File: src/rtl/gb_sound_pkg.sv
// gb_sound_pkg: register offsets, read masks and field positions shared by the
// sound channel register front ends.
`default_nettype none

package gb_sound_pkg;

   // Offsets from the channel base address.
   localparam logic [1:0] NR41_OFF = 2'd0;
   localparam logic [1:0] NR42_OFF = 2'd1;
   localparam logic [1:0] NR43_OFF = 2'd2;
   localparam logic [1:0] NR44_OFF = 2'd3;

   // Bits that always read back as 1.
   localparam logic [7:0] NR41_RD_MASK = 8'hFF;
   localparam logic [7:0] NR44_RD_MASK = 8'hBF;

   localparam int NR42_DIR_BIT    = 3;
   localparam int NR43_WIDTH_BIT  = 3;
   localparam int NR44_LEN_EN_BIT = 6;
   localparam int NR44_TRIG_BIT   = 7;

   function automatic logic [7:0] nr44_readback(input logic len_en);
      logic [7:0] val;
      val = NR44_RD_MASK;
      val[NR44_LEN_EN_BIT] = len_en;
      return val;
   endfunction

endpackage

`default_nettype wire

File: src/rtl/noise_reg_if.sv
// noise_reg_if: CPU register front end for the noise channel (NR41..NR44).
// Holds parameter fields as levels and generates trigger / length-load strobes.
`default_nettype none

module noise_reg_if
   import gb_sound_pkg::*;
#(
   parameter logic [7:0] BASE_ADDR = 8'h20
) (
   input  logic       clk,
   input  logic       reset,
   input  logic       power_on,
   input  logic [7:0] addr,
   input  logic       wr_en,
   input  logic [7:0] wr_data,
   input  logic       rd_en,
   output logic [7:0] rd_data,
   output logic       rd_valid,
   output logic [5:0] length_load,
   output logic       length_strobe,
   output logic [3:0] env_init_vol,
   output logic       env_dir,
   output logic [2:0] env_period,
   output logic [3:0] clock_shift,
   output logic       width_mode,
   output logic [2:0] divisor_code,
   output logic       length_enable,
   output logic       trigger,
   output logic       dac_enable
);

   logic [7:0] w_off;
   logic       w_hit;
   logic [1:0] w_reg;
   logic       w_wr;
   logic       w_rd;
   logic [7:0] w_rd_mux;

   logic [5:0] r_nr41_len;
   logic [7:0] r_nr42;
   logic [7:0] r_nr43;
   logic       r_len_en;
   logic       r_trigger;
   logic       r_len_strobe;
   logic [7:0] r_rd_data;
   logic       r_rd_valid;

   // Modular offset keeps the range check correct even if the base sits near 8'hFF.
   assign w_off = addr - BASE_ADDR;
   assign w_hit = (w_off[7:2] == 6'd0);
   assign w_reg = w_off[1:0];
   assign w_wr  = wr_en & power_on & w_hit;
   assign w_rd  = rd_en & w_hit;

   always_comb begin
      w_rd_mux = NR41_RD_MASK;
      case (w_reg)
         NR41_OFF: w_rd_mux = NR41_RD_MASK;
         NR42_OFF: w_rd_mux = r_nr42;
         NR43_OFF: w_rd_mux = r_nr43;
         NR44_OFF: w_rd_mux = nr44_readback(r_len_en);
         default:  w_rd_mux = NR41_RD_MASK;
      endcase
   end

   always_ff @(posedge clk) begin
      if (reset || !power_on) begin
         r_nr41_len <= 6'd0;
         r_nr42     <= 8'd0;
         r_nr43     <= 8'd0;
         r_len_en   <= 1'b0;
      end else if (w_wr) begin
         case (w_reg)
            NR41_OFF: r_nr41_len <= wr_data[5:0];
            NR42_OFF: r_nr42     <= wr_data;
            NR43_OFF: r_nr43     <= wr_data;
            NR44_OFF: r_len_en   <= wr_data[NR44_LEN_EN_BIT];
            default:  r_nr42     <= r_nr42;
         endcase
      end
   end

   // Strobes are single-cycle by construction: recomputed from this cycle's write only.
   always_ff @(posedge clk) begin
      if (reset) begin
         r_len_strobe <= 1'b0;
         r_trigger    <= 1'b0;
         r_rd_valid   <= 1'b0;
         r_rd_data    <= 8'hFF;
      end else begin
         r_len_strobe <= w_wr && (w_reg == NR41_OFF);
         r_trigger    <= w_wr && (w_reg == NR44_OFF) && wr_data[NR44_TRIG_BIT];
         r_rd_valid   <= w_rd;
         if (w_rd) begin
            r_rd_data <= w_rd_mux;
         end
      end
   end

   assign rd_data       = r_rd_data;
   assign rd_valid      = r_rd_valid;
   assign length_load   = r_nr41_len;
   assign length_strobe = r_len_strobe;
   assign env_init_vol  = r_nr42[7:4];
   assign env_dir       = r_nr42[NR42_DIR_BIT];
   assign env_period    = r_nr42[2:0];
   assign clock_shift   = r_nr43[7:4];
   assign width_mode    = r_nr43[NR43_WIDTH_BIT];
   assign divisor_code  = r_nr43[2:0];
   assign length_enable = r_len_en;
   assign trigger       = r_trigger;
   assign dac_enable    = |r_nr42[7:3];

endmodule

`default_nettype wire

File: config.mk
export PLATFORM = ihp-sg13g2
export DESIGN_NAME = noise_reg_if
export DESIGN_NICKNAME = d
export VERILOG_FILES = /design/src/rtl/gb_sound_pkg.sv /design/src/rtl/noise_reg_if.sv
export SDC_FILE = /design/constraint.sdc
export NUM_CORES = 1
export LEC_CHECK = 0
export ABC_AREA = 1
export BUFFER_PORTS_ARGS = -buffer_cell sg13g2_buf_2
export CORE_MARGIN = 20
export CORE_UTILIZATION = 55
export CTS_CLUSTER_DIAMETER = 50
export DETAILED_ROUTE_END_ITERATION = 7
export HOLD_SLACK_MARGIN = 0.05
export PLACE_DENSITY = 0.85
export REMOVE_ABC_BUFFERS = 1
export SETUP_SLACK_MARGIN = 0.2
export SKIP_LAST_GASP = 1
export SYNTH_ARGS = -nofsm -noshare
export SYNTH_HDL_FRONTEND = slang
export SYNTH_SLANG_ARGS = --single-unit
File: constraint.sdc
create_clock -name clk -period 2.5 [get_ports clk]
set_clock_uncertainty 0.1 [all_clocks]
set_input_delay 0.375 -clock clk [delete_from_list [all_inputs] [get_ports clk]]
set_output_delay 0.375 -clock clk [all_outputs]
set_load 0.05 [all_outputs]
==> results of run 1 <==
## area by class of cell
| cell class | count | area share [%] |
|---|---|---|
| Sequential cell | 34 | 40.4 |
| Multi-Input combinational cell | 149 | 31.7 |
| Timing Repair Buffer | 66 | 14.0 |
| Tie cell | 34 | 5.98 |
| Inverter | 29 | 3.96 |
| Clock buffer | 9 | 3.16 |
| Clock inverter | 6 | 0.791 |
## routing by layer
metal,share of wire (%),vias to the layer above,wire length [µm],track usage (%)
Metal1,-,889,-,-
Metal2,59,635,3750,18.5
Metal3,40,12,2550,9.81
Metal4,1.3,0,84,0
Metal5,0,-,0,0
## cells in the final DEF, fill, tap and decap left out, types with 3 or more instances in the layout
master    netlist  final
nand2_1        56     56
buf_2           2     55
inv_1          28     34
dfrbpq_1       34     34
tiehi           1     34
nand3_1        29     29
nor2b_1        21     21
buf_1           2     11
buf_4           0      9
nand2b_1        7      7
a22oi_1         7      7
nand2_2         5      5
nor2_2          4      4
nor2_1          4      4
nor2b_2         4      4
nor3_1          3      3
nand2b_2        3      3
a21oi_1         3      3
## final timing paths
kind | from | endpoint | slack, ps | cells past startpoint
setup / recovery | addr[7] | length_enable | 1120 | 9
hold / removal | rd_data[0] | rd_data[0] | 220 | 2
hold reg to reg | rd_data[0] | rd_data[0] | 220 | 2
setup reg to reg | length_enable | rd_data[6] | 1730 | 5
## worst max-delay path, delay by kind of cell
kind,cells,cell delay [ps]
buf+inv,3,460
simple gates,6,540
## flip-flops by register name, indices dropped and copies added, names as in the netlist
name,flops
trigger,1
length_strobe,1
length_load,6
r_nr43,8
r_nr42,8
rd_data,8
rd_valid,1
length_enable,1
## cells by family (layout without fill, tap and decap cells)
| logic type | after synthesis | in the layout | synth area share, % |
|---|---|---|---|
| flops | 34 | 34 | 51.3 |
| compound gates | 11 | 11 | 3.45 |
| other cells | 1 | 34 | 0.223 |
| buf+inv | 36 | 110 | 8.21 |
| simple gates | 138 | 138 | 36.9 |
## power groups by stage
stage	logic (mW)	clock network (mW)	registers [mW]
finish	0.0543	0.271	0.718
global route	0.0612	0.300	0.717
CTS	0.0532	0.280	0.717
detailed placement	0.0529	0	0.726
global placement	0.0519	0	0.726
floorplan	0.0287	0	0.728
## stage by stage
step | instances | util (%) | worst slack (ps)
after floorplan | 246 | - | 974
after global placement | 312 | 72.3 | 947
after detailed placement | 312 | 72.3 | 907
after CTS | 327 | 75.3 | 1140
after global routing | 327 | 75.3 | 1030
final | 327 | 75.3 | 1120
## synthesized netlist by cell type
library cell,n
dfrbpq_1,34
nand2b_2,3
buf_2,2
inv_1,28
buf_1,2
a21oi_1,3
buf_8,3
a22oi_1,7
nor2b_1,21
inv_4,1
nor2_2,4
nand2_2,5
tiehi,1
o21ai_1,1
nor2_1,4
nand3_1,29
and2_1,1
nor3_2,1
nand2_1,56
nand2b_1,7
nor3_1,3
nor2b_2,4
==> summary.txt, run 1 <==
Status - complete, no violations
Final-report hold violation count - 0
Dpl hpwl - 5160 µm
Total grt overflow - 0
Yosys top cell area share - 51.3%
Synth warnings - 1
CP Launch Type - primary input
Die Y - 117 µm
Sequential share of power - 68.8%
Clock Sinks - 34
Fillcell total - 276
Synthesized area per cell - 14.8 µm²
Maximum root-to-sink buffer count - 2
Post CTS Setup Buffer Count - 0
Synth top area cells - dfrbpq_1, nand2_1, nand3_1
Post_cts resized - 0
Cells after synthesis - 220
Comb pwr share - 5.2%
FF/Latch Area - 1670 µm²
Total global-route track usage - 6.78%
IO Pins - 56
Die Width - 117 µm
Total Wirelength - 6380 µm
TAP cells - 0
WHS - 221 ps
Power Internal - 875 µW
Vias - 1536
Max-fanout violation count - 0
DRT Pass-1 Iters - 4
Worst Tran Pin Value - 278 ps
Slowest CP cell - buf_1
Final instance area - 4130 µm²
DR vias/cell - 4.70
Worst Setup End Kind - flip-flop
Crit Path Class - in -> reg
Worst VDD drop - 2.39 mV
Layout area overhead - 27.0%
Root Driver - buf_4
Max-slew headroom - 88.9%
Ratio of final minimum period to clock period - 55.3%
Hold buffer count at CTS - 0
Fmax - 723 MHz
Multi-input logic area - 1310 µm²
Die footprint - 13700 µm²
Initial antenna violation count - 0
Post-synthesis register bit count - 34
Port-buffer cells - 55
Starting Density - 59.3%
Nets - 344
Max cap viols - 0
Layout cell share with drive strength beyond 1 - 25.1%
First-pass GRT wire length - 10100 µm
Part of the Yosys area used for sequential elements - 51.3%
Clk slew on worst S/H paths - 40 ps
Clock share of power - 26.0%
Total CTS buffers - 9
Leakage power - 103 nW
Area post-placement - 3960 µm²
Sw Share - 16.1%
CTS tree - done
Critical Path RT - 2500 ps
DRC Markers - 0
Core area - 5480 µm²
Gpl congestion - 0.493
Vias in the first global route - 1648
Largest net degree at the start of global routing - 9
FP Rows - 19
Final Power - 1.04 mW
Routed wire length per instance - 19.5 µm
Final setup vio count - 0
Max Slew Vio Count - 0
CP max FO - 8
Period minus WS final - 1380 ps
RSZ-0062 raised after global routing - no
Antenna diode count - 0
Hold WC Path Type - reg -> reg
NetSw - 168 µW
Critical path data arrival time - 1390 ps
P per Cell Area - 253 nW/µm²
Skew-Pair Late Insertion Delay - 220 ps
CP cell instances - buf_2 > nor2_2 > nand2_2 > nor3_2 > buf_1 > buf_1 > nand2_1 > nand2_1 > nor2b_1
Cell Area, Synth - 3250 µm²
Initial DRC count - 63
Setup total negative slack - 0 ps
Synth area leader - dfrbpq_1
H-tree depth - 3
Netlist cell types - 22
Detail Route Antenna Nets - 0
Slowest stage delay, CP - 210 ps
(Power assumes the default switching activity.)
==> run 2, diff against run 1 <==
--- a/config.mk
+++ b/config.mk
@@ -8,11 +8,11 @@
 export ABC_AREA = 1
 export BUFFER_PORTS_ARGS = -buffer_cell sg13g2_buf_2
 export CORE_MARGIN = 20
-export CORE_UTILIZATION = 55
+export CORE_UTILIZATION = 53
 export CTS_CLUSTER_DIAMETER = 50
 export DETAILED_ROUTE_END_ITERATION = 7
 export HOLD_SLACK_MARGIN = 0.05
-export PLACE_DENSITY = 0.85
+export PLACE_DENSITY = 0.82
 export REMOVE_ABC_BUFFERS = 1
 export SETUP_SLACK_MARGIN = 0.2
 export SKIP_LAST_GASP = 1
==> constraint.sdc (replaced) <==
create_clock -name clk -period 1.45 [get_ports clk]
set_clock_uncertainty 0.1 [all_clocks]
set_input_delay 0.2175 -clock clk [delete_from_list [all_inputs] [get_ports clk]]
set_output_delay 0.2175 -clock clk [all_outputs]
set_load 0.05 [all_outputs]
==> run 2 against run 1 <==
Net effect: die area grew 2.5%; routed wire length shrank 0.16%; hold slack lost 120 ps; sequential share of layout area shrank 0.39 points; combinational power grew 73%; global-route usage shrank 0.099 points; setup slack lost 800 ps; utilization shrank 4.4 points; final area grew 0.97%; final cell count grew 0.92%; register-to-register slack lost 1000 ps; non-clock buffer count grew 3.
==> summary.txt, run 2 (synthesis results as in run 1) <==
CP max FO - 8 (unchanged)
Total CTS buffers - 9 (unchanged)
DR vias/cell - 4.75 (was 4.70)
Power Internal - 1.51 mW (was 875 µW)
Routed Metal4 length - 122 µm (was 84 µm)
RSZ-0062 raised after global routing - no (unchanged)
Ratio of final minimum period to clock period - 78.0%
Final-report hold violation count - 0 (unchanged)
DRT Metal2 WL - 3640 µm (was 3750 µm)
Hold buffer count at CTS - 0 (unchanged)
Layout cell share with drive strength beyond 1 - 25.5% (was 25.1%)
Core area - 5880 µm² (was 5480 µm²)
Maximum root-to-sink buffer count - 2 (unchanged)
Die Width - 118 µm (was 117 µm)
Critical R2R Capture - rd_data[6] (unchanged)
Root Driver - buf_4 (unchanged)
Die footprint - 14000 µm² (was 13700 µm²)
Comb pwr share - 5.2% (about the same)
Total global-route track usage - 6.68% (was 6.78%)
Starting Density - 55.3% (was 59.3%)
Worst R2R Start - length_enable (unchanged)
Clk slew on worst S/H paths - 40 ps (about the same)
Status - complete, no violations (unchanged)
Max-slew headroom - 86.5% (was 88.9%)
Hold WC Path Type - in -> reg (was reg -> reg)
Worst Tran Pin Value - 340 ps (was 278 ps)
Fmax - 884 MHz
Sw Share - 16.2% (was 16.1%)
First-pass GRT wire length - 9940 µm (was 10100 µm)
Max cap viols - 0 (unchanged)
Dpl hpwl - 5190 µm (was 5160 µm)
WHS - 96.3 ps (was 221 ps)
Vias - 1567 (was 1536)
CP cell instances - buf_2 > nor2_2 > nand2_2 > nor3_2 > nand2_2 > nand2_1 > nor2b_1 (was buf_2 > nor2_2 > nand2_2 > nor3_2 > buf_1 > buf_1 > nand2_1 > nand2_1 > nor2b_1)
Setup total negative slack - 0 ps (unchanged)
Final setup vio count - 0 (unchanged)
FP Rows - 20 (was 19)
Max Slew Vio Count - 0 (unchanged)
R2R Setup Slk - 690 ps (was 1730 ps)
DRT Pass-1 Iters - 4 (unchanged)
Largest net degree at the start of global routing - 9 (unchanged)
TAP cells - 0 (unchanged)
Slowest CP cell - nor3_2 (was buf_1)
Worst VDD drop - 5.19 mV (was 2.39 mV)
Max-fanout violation count - 0 (unchanged)
Fillcell total - 301 (was 276)
Post CTS Setup Buffer Count - 0 (unchanged)
Post_cts resized - 0 (unchanged)
IO Pins - 56 (unchanged)
Layout area overhead - 28.3% (was 27.0%)
NetSw - 291 µW (was 168 µW)
Multi-input logic area - 1310 µm² (unchanged)
Initial antenna violation count - 0 (unchanged)
CTS tree - done (unchanged)
Hold Crit Depth - 3 (was 2)
Total grt overflow - 0 (unchanged)
Port-buffer cells - 55 (unchanged)
Detail Route Antenna Nets - 0 (unchanged)
Die Y - 118 µm (was 117 µm)
Crit Path Class - in -> reg (unchanged)
Gpl congestion - 0.502 (was 0.493)
FF/Latch Area - 1670 µm² (unchanged)
Slowest stage delay, CP - 280 ps (was 210 ps)
Critical path data arrival time - 1130 ps (was 1390 ps)
Period minus WS final - 1130 ps
Crit path max-delay family - simple AND/OR/NAND/NOR gates (unchanged)
DRC Markers - 0 (unchanged)
Metal3 routed WL - 2600 µm (was 2550 µm)
Routed wire length per instance - 19.3 µm (was 19.5 µm)
CP Launch Type - primary input (unchanged)
Critical hold path startpoint - wr_data[7] (was rd_data[0])
Initial DRC count - 103 (was 63)
Clock share of power - 26.1% (was 26.0%)
P per Cell Area - 432 nW/µm² (was 253 nW/µm²)
Total Wirelength - 6370 µm (was 6380 µm)
Sequential share of power - 68.7% (was 68.8%)
Worst Setup End Kind - flip-flop (unchanged)
Antenna diode count - 0 (unchanged)
Buf/Inv on CP - 1 (was 3)
Most frequent cells in the layout - nand2_1, buf_2, inv_1, dfrbpq_1, tiehi (unchanged)
Leakage power - 127 nW (was 103 nW)
Cells on worst reg2reg path - 5 (unchanged)
Clock Sinks - 34 (unchanged)
Nets - 347 (was 344)
Most used cell along the critical path - nand2_2
H-tree depth - 3 (unchanged)
Skew-Pair Late Insertion Delay - 230 ps (was 220 ps)
Critical Path RT - 1450 ps (was 2500 ps)
Final Util - 70.9% (was 75.3%)
Vias in the first global route - 1653 (was 1648)
WHS Endpoint - trigger (was rd_data[0])
run 2: worst max-delay path by stage:
stage / end / cells after the start / startpoint / slack (ps)
after floorplan: r_nr42[4] / 5 / addr[6] / 80
after global placement: r_nr42[1] / 6 / addr[6] / 160
after detailed placement: r_nr43[1] / 7 / addr[3] / 100
after CTS: r_nr43[1] / 7 / addr[3] / 340
after global routing: dac_enable / 3 / r_nr42[5] / 270
final: r_nr43[3] / 7 / addr[3] / 320
run 2: cell type report:
cell class | instances | area share (%)
timing repair buffer | 69 | 14.8
tie | 34 | 5.92
clock inverter | 6 | 0.784
multi-input combinational | 149 | 31.4
sequential | 34 | 40.0
clock buffer | 9 | 3.13
inverter | 29 | 3.92
run 2: power groups by stage:
stage | Sequential, mW | Clock, mW | Combinational, mW
after CTS | 1.24 | 0.486 | 0.0926
after global routing | 1.24 | 0.531 | 0.105
after global placement | 1.25 | 0 | 0.0910
after floorplan | 1.25 | 0 | 0.0495
after detailed placement | 1.25 | 0 | 0.0924
final | 1.24 | 0.470 | 0.0939
run 2: worst register-to-register path, delay by kind of cell (launching register included):
family / cells / stage delay [ps]
compound gates: 2 / 180
simple gates: 2 / 120
buf+inv: 1 / 50
flops: 1 / 190
run 2: metal layers:
| metal | GRT usage (%) | share of wire (%) |
|---|---|---|
| Metal4 | 0 | 1.9 |
| Metal2 | 18.0 | 57 |
| Metal5 | 0 | 0 |
| Metal3 | 9.80 | 41 |
run 2: stage by stage:
step / setup WS, ps / power, mW / area (µm²) / instances
floorplan: 81.0 / 1.30 / 3390 / 246
global placement: 158 / 1.34 / 4000 / 315
detailed placement: 96.4 / 1.34 / 4000 / 315
CTS: 344 / 1.82 / 4170 / 330
global route: 271 / 1.87 / 4170 / 330
finish: 318 / 1.80 / 4170 / 330
==> run 3, diff against run 2 <==
==> constraint.sdc (replaced) <==
create_clock -name clk -period 1.1 [get_ports clk]
set_clock_uncertainty 0.1 [all_clocks]
set_input_delay 0.165 -clock clk [delete_from_list [all_inputs] [get_ports clk]]
set_output_delay 0.165 -clock clk [all_outputs]
set_load 0.05 [all_outputs]
==> run 3 against run 2 <==
Net effect: global-route usage is 0.35 points higher; clock-buffer cell count did not move; final cell count increased by 2.7%; non-clock buffer count up 9; register-to-register slack lost 430 ps; clock power increased by 30%; final area rose by 4.0%; die area unchanged; critical endpoint is now dac_enable.
==> summary.txt, run 3 (synthesis results as in run 1) <==
Total Wirelength - 6910 µm (was 6370 µm)
Nets - 356 (was 347)
Root Driver - buf_4 (unchanged)
Final Non-Filler Cells - 339 (was 330)
FP Rows - 20 (unchanged)
Total grt overflow - 0 (unchanged)
Routed wire length per instance - 20.4 µm (was 19.3 µm)
Initial antenna violation count - 0 (unchanged)
Routed Metal4 length - 91 µm (was 122 µm)
Fin worst setup slack - 58.3 ps (was 318 ps)
Port-buffer cells - 55 (unchanged)
P per Cell Area - 550 nW/µm² (was 432 nW/µm²)
DRC Markers - 0 (unchanged)
Antenna diode count - 0 (unchanged)
R2R Setup Slk - 260 ps (was 690 ps)
Die Width - 118 µm (unchanged)
Final Util - 73.7% (was 70.9%)
Setup WS pre-CTS - -19.2 ps (was 96.4 ps)
Period minus WS final - 1040 ps
Max-fanout violation count - 0 (unchanged)
Die footprint - 14000 µm² (unchanged)
WHS - 101 ps (was 96.3 ps)
Core area - 5880 µm² (unchanged)
First-pass GRT wire length - 10600 µm (was 9940 µm)
Clk slew on worst S/H paths - 40 ps (about the same)
H-tree depth - 3 (unchanged)
Slowest stage delay, CP - 190 ps (was 280 ps)
Critical path data arrival time - 780 ps (was 1130 ps)
Largest net degree at the start of global routing - 9 (unchanged)
Status - complete, no violations (unchanged)
Max-slew headroom - 92.9% (was 86.5%)
Metal3 routed WL - 2710 µm (was 2600 µm)
Total global-route track usage - 7.03% (was 6.68%)
CP cell instances - nor3_2 > nand3_1 > buf_8 (was buf_2 > nor2_2 > nand2_2 > nor3_2 > nand2_2 > nand2_1 > nor2b_1)
Crit Path Class - reg -> out (was in -> reg)
Final-report hold violation count - 0 (unchanged)
Slowest CP cell - dfrbpq_2 (was nor3_2)
Top layer in use - Metal5 (was Metal4)
Worst Setup End Kind - output pin (was flip-flop)
Fmax - 960 MHz
Layout cell share with drive strength beyond 1 - 28.9% (was 25.5%)
Vias in the first global route - 1692 (was 1653)
Worst Tran Pin Value - 178 ps (was 340 ps)
CTS tree - done (unchanged)
Total CTS buffers - 9 (unchanged)
Detail Route Antenna Nets - 0 (unchanged)
Final instance area - 4330 µm² (was 4170 µm²)
Most frequent cells in the layout - buf_2, nand2_1, inv_1, tiehi, dfrbpq_1 (was nand2_1, buf_2, inv_1, dfrbpq_1, tiehi)
Dpl hpwl - 5470 µm (was 5190 µm)
Clock Sinks - 34 (unchanged)
IO Pins - 56 (unchanged)
CP max FO - 2 (was 8)
Final setup vio count - 0 (unchanged)
Placed Instances - 318 (was 315)
Initial DRC count - 96 (was 103)
DRT Metal2 WL - 4100 µm (was 3640 µm)
Hold WC Path Type - in -> reg (unchanged)
Final Power - 2.38 mW (was 1.80 mW)
RSZ-0062 raised after global routing - yes (was no)
Max Slew Vio Count - 0 (unchanged)
Max cap viols - 0 (unchanged)
Area post-placement - 4050 µm² (was 4000 µm²)
Worst VDD drop - 4.19 mV (was 5.19 mV)
Vias - 1640 (was 1567)
Gpl congestion - 0.505 (was 0.502)
Critical Path RT - 830 ps (was 1450 ps)
Leakage power - 123 nW (was 127 nW)
CP Launch Type - flip-flop (was primary input)
DR vias/cell - 4.84 (was 4.75)
Commonest non-fill, non-tap cell in the layout - buf_2
Maximum root-to-sink buffer count - 2 (unchanged)
Ratio of final minimum period to clock period - 94.7%
TAP cells - 0 (unchanged)
Die Y - 118 µm (unchanged)
Layout area overhead - 33.3% (was 28.3%)
Starting Density - 55.3% (unchanged)
Setup total negative slack - 0 ps (unchanged)
DRT Pass-1 Iters - 4 (unchanged)
Skew-Pair Late Insertion Delay - 220 ps (was 230 ps)
run 3: area by class of cell:
type,instances,area [µm²]
tie,34,247
clock buffer,9,131
sequential,34,1670
clock inverter,6,32.7
inverter,29,163
multi-input combinational,149,1320
fill,277,1550
timing repair buffer,78,767
run 3: worst paths after layout:
kind / from / end / depth (start not counted)
hold reg to reg: rd_data[2] / rd_data[2] / 2
setup reg to reg: r_nr42[5] / rd_data[5] / 6
hold / removal: rd_en / rd_valid / 5
setup / recovery: r_nr42[5] / dac_enable / 3
run 3: repair_timing:
action                                  CTS  global route
endpoints found under the hold margin     1             0
gates resized for setup                   6             7
pin swaps                                 2             1
setup buffers                             2             3
hold buffers                              1             0
endpoints found under the setup margin    1             5
run 3: worst max-delay path, delay by kind of cell (launching register included):
| kind | cells | cell delay, ps |
|---|---|---|
| buf+inv | 1 | 130 |
| simple gates | 2 | 230 |
| flops | 1 | 190 |
run 3: power breakdown:
| part | switching, mW | total [mW] | internal (mW) |
|---|---|---|---|
| clock | 0.297 | 0.613 | 0.316 |
| combinational | 0.0852 | 0.137 | 0.0516 |
| sequential | 0.000718 | 1.63 | 1.63 |
| total | 0.383 | 2.38 | 2.00 |
run 3: layer usage:
layer	global-route usage, %	vias up
Metal4	0	2
Metal3	9.67	19
Metal2	19.8	708
Metal5	0	-
Metal1	-	911
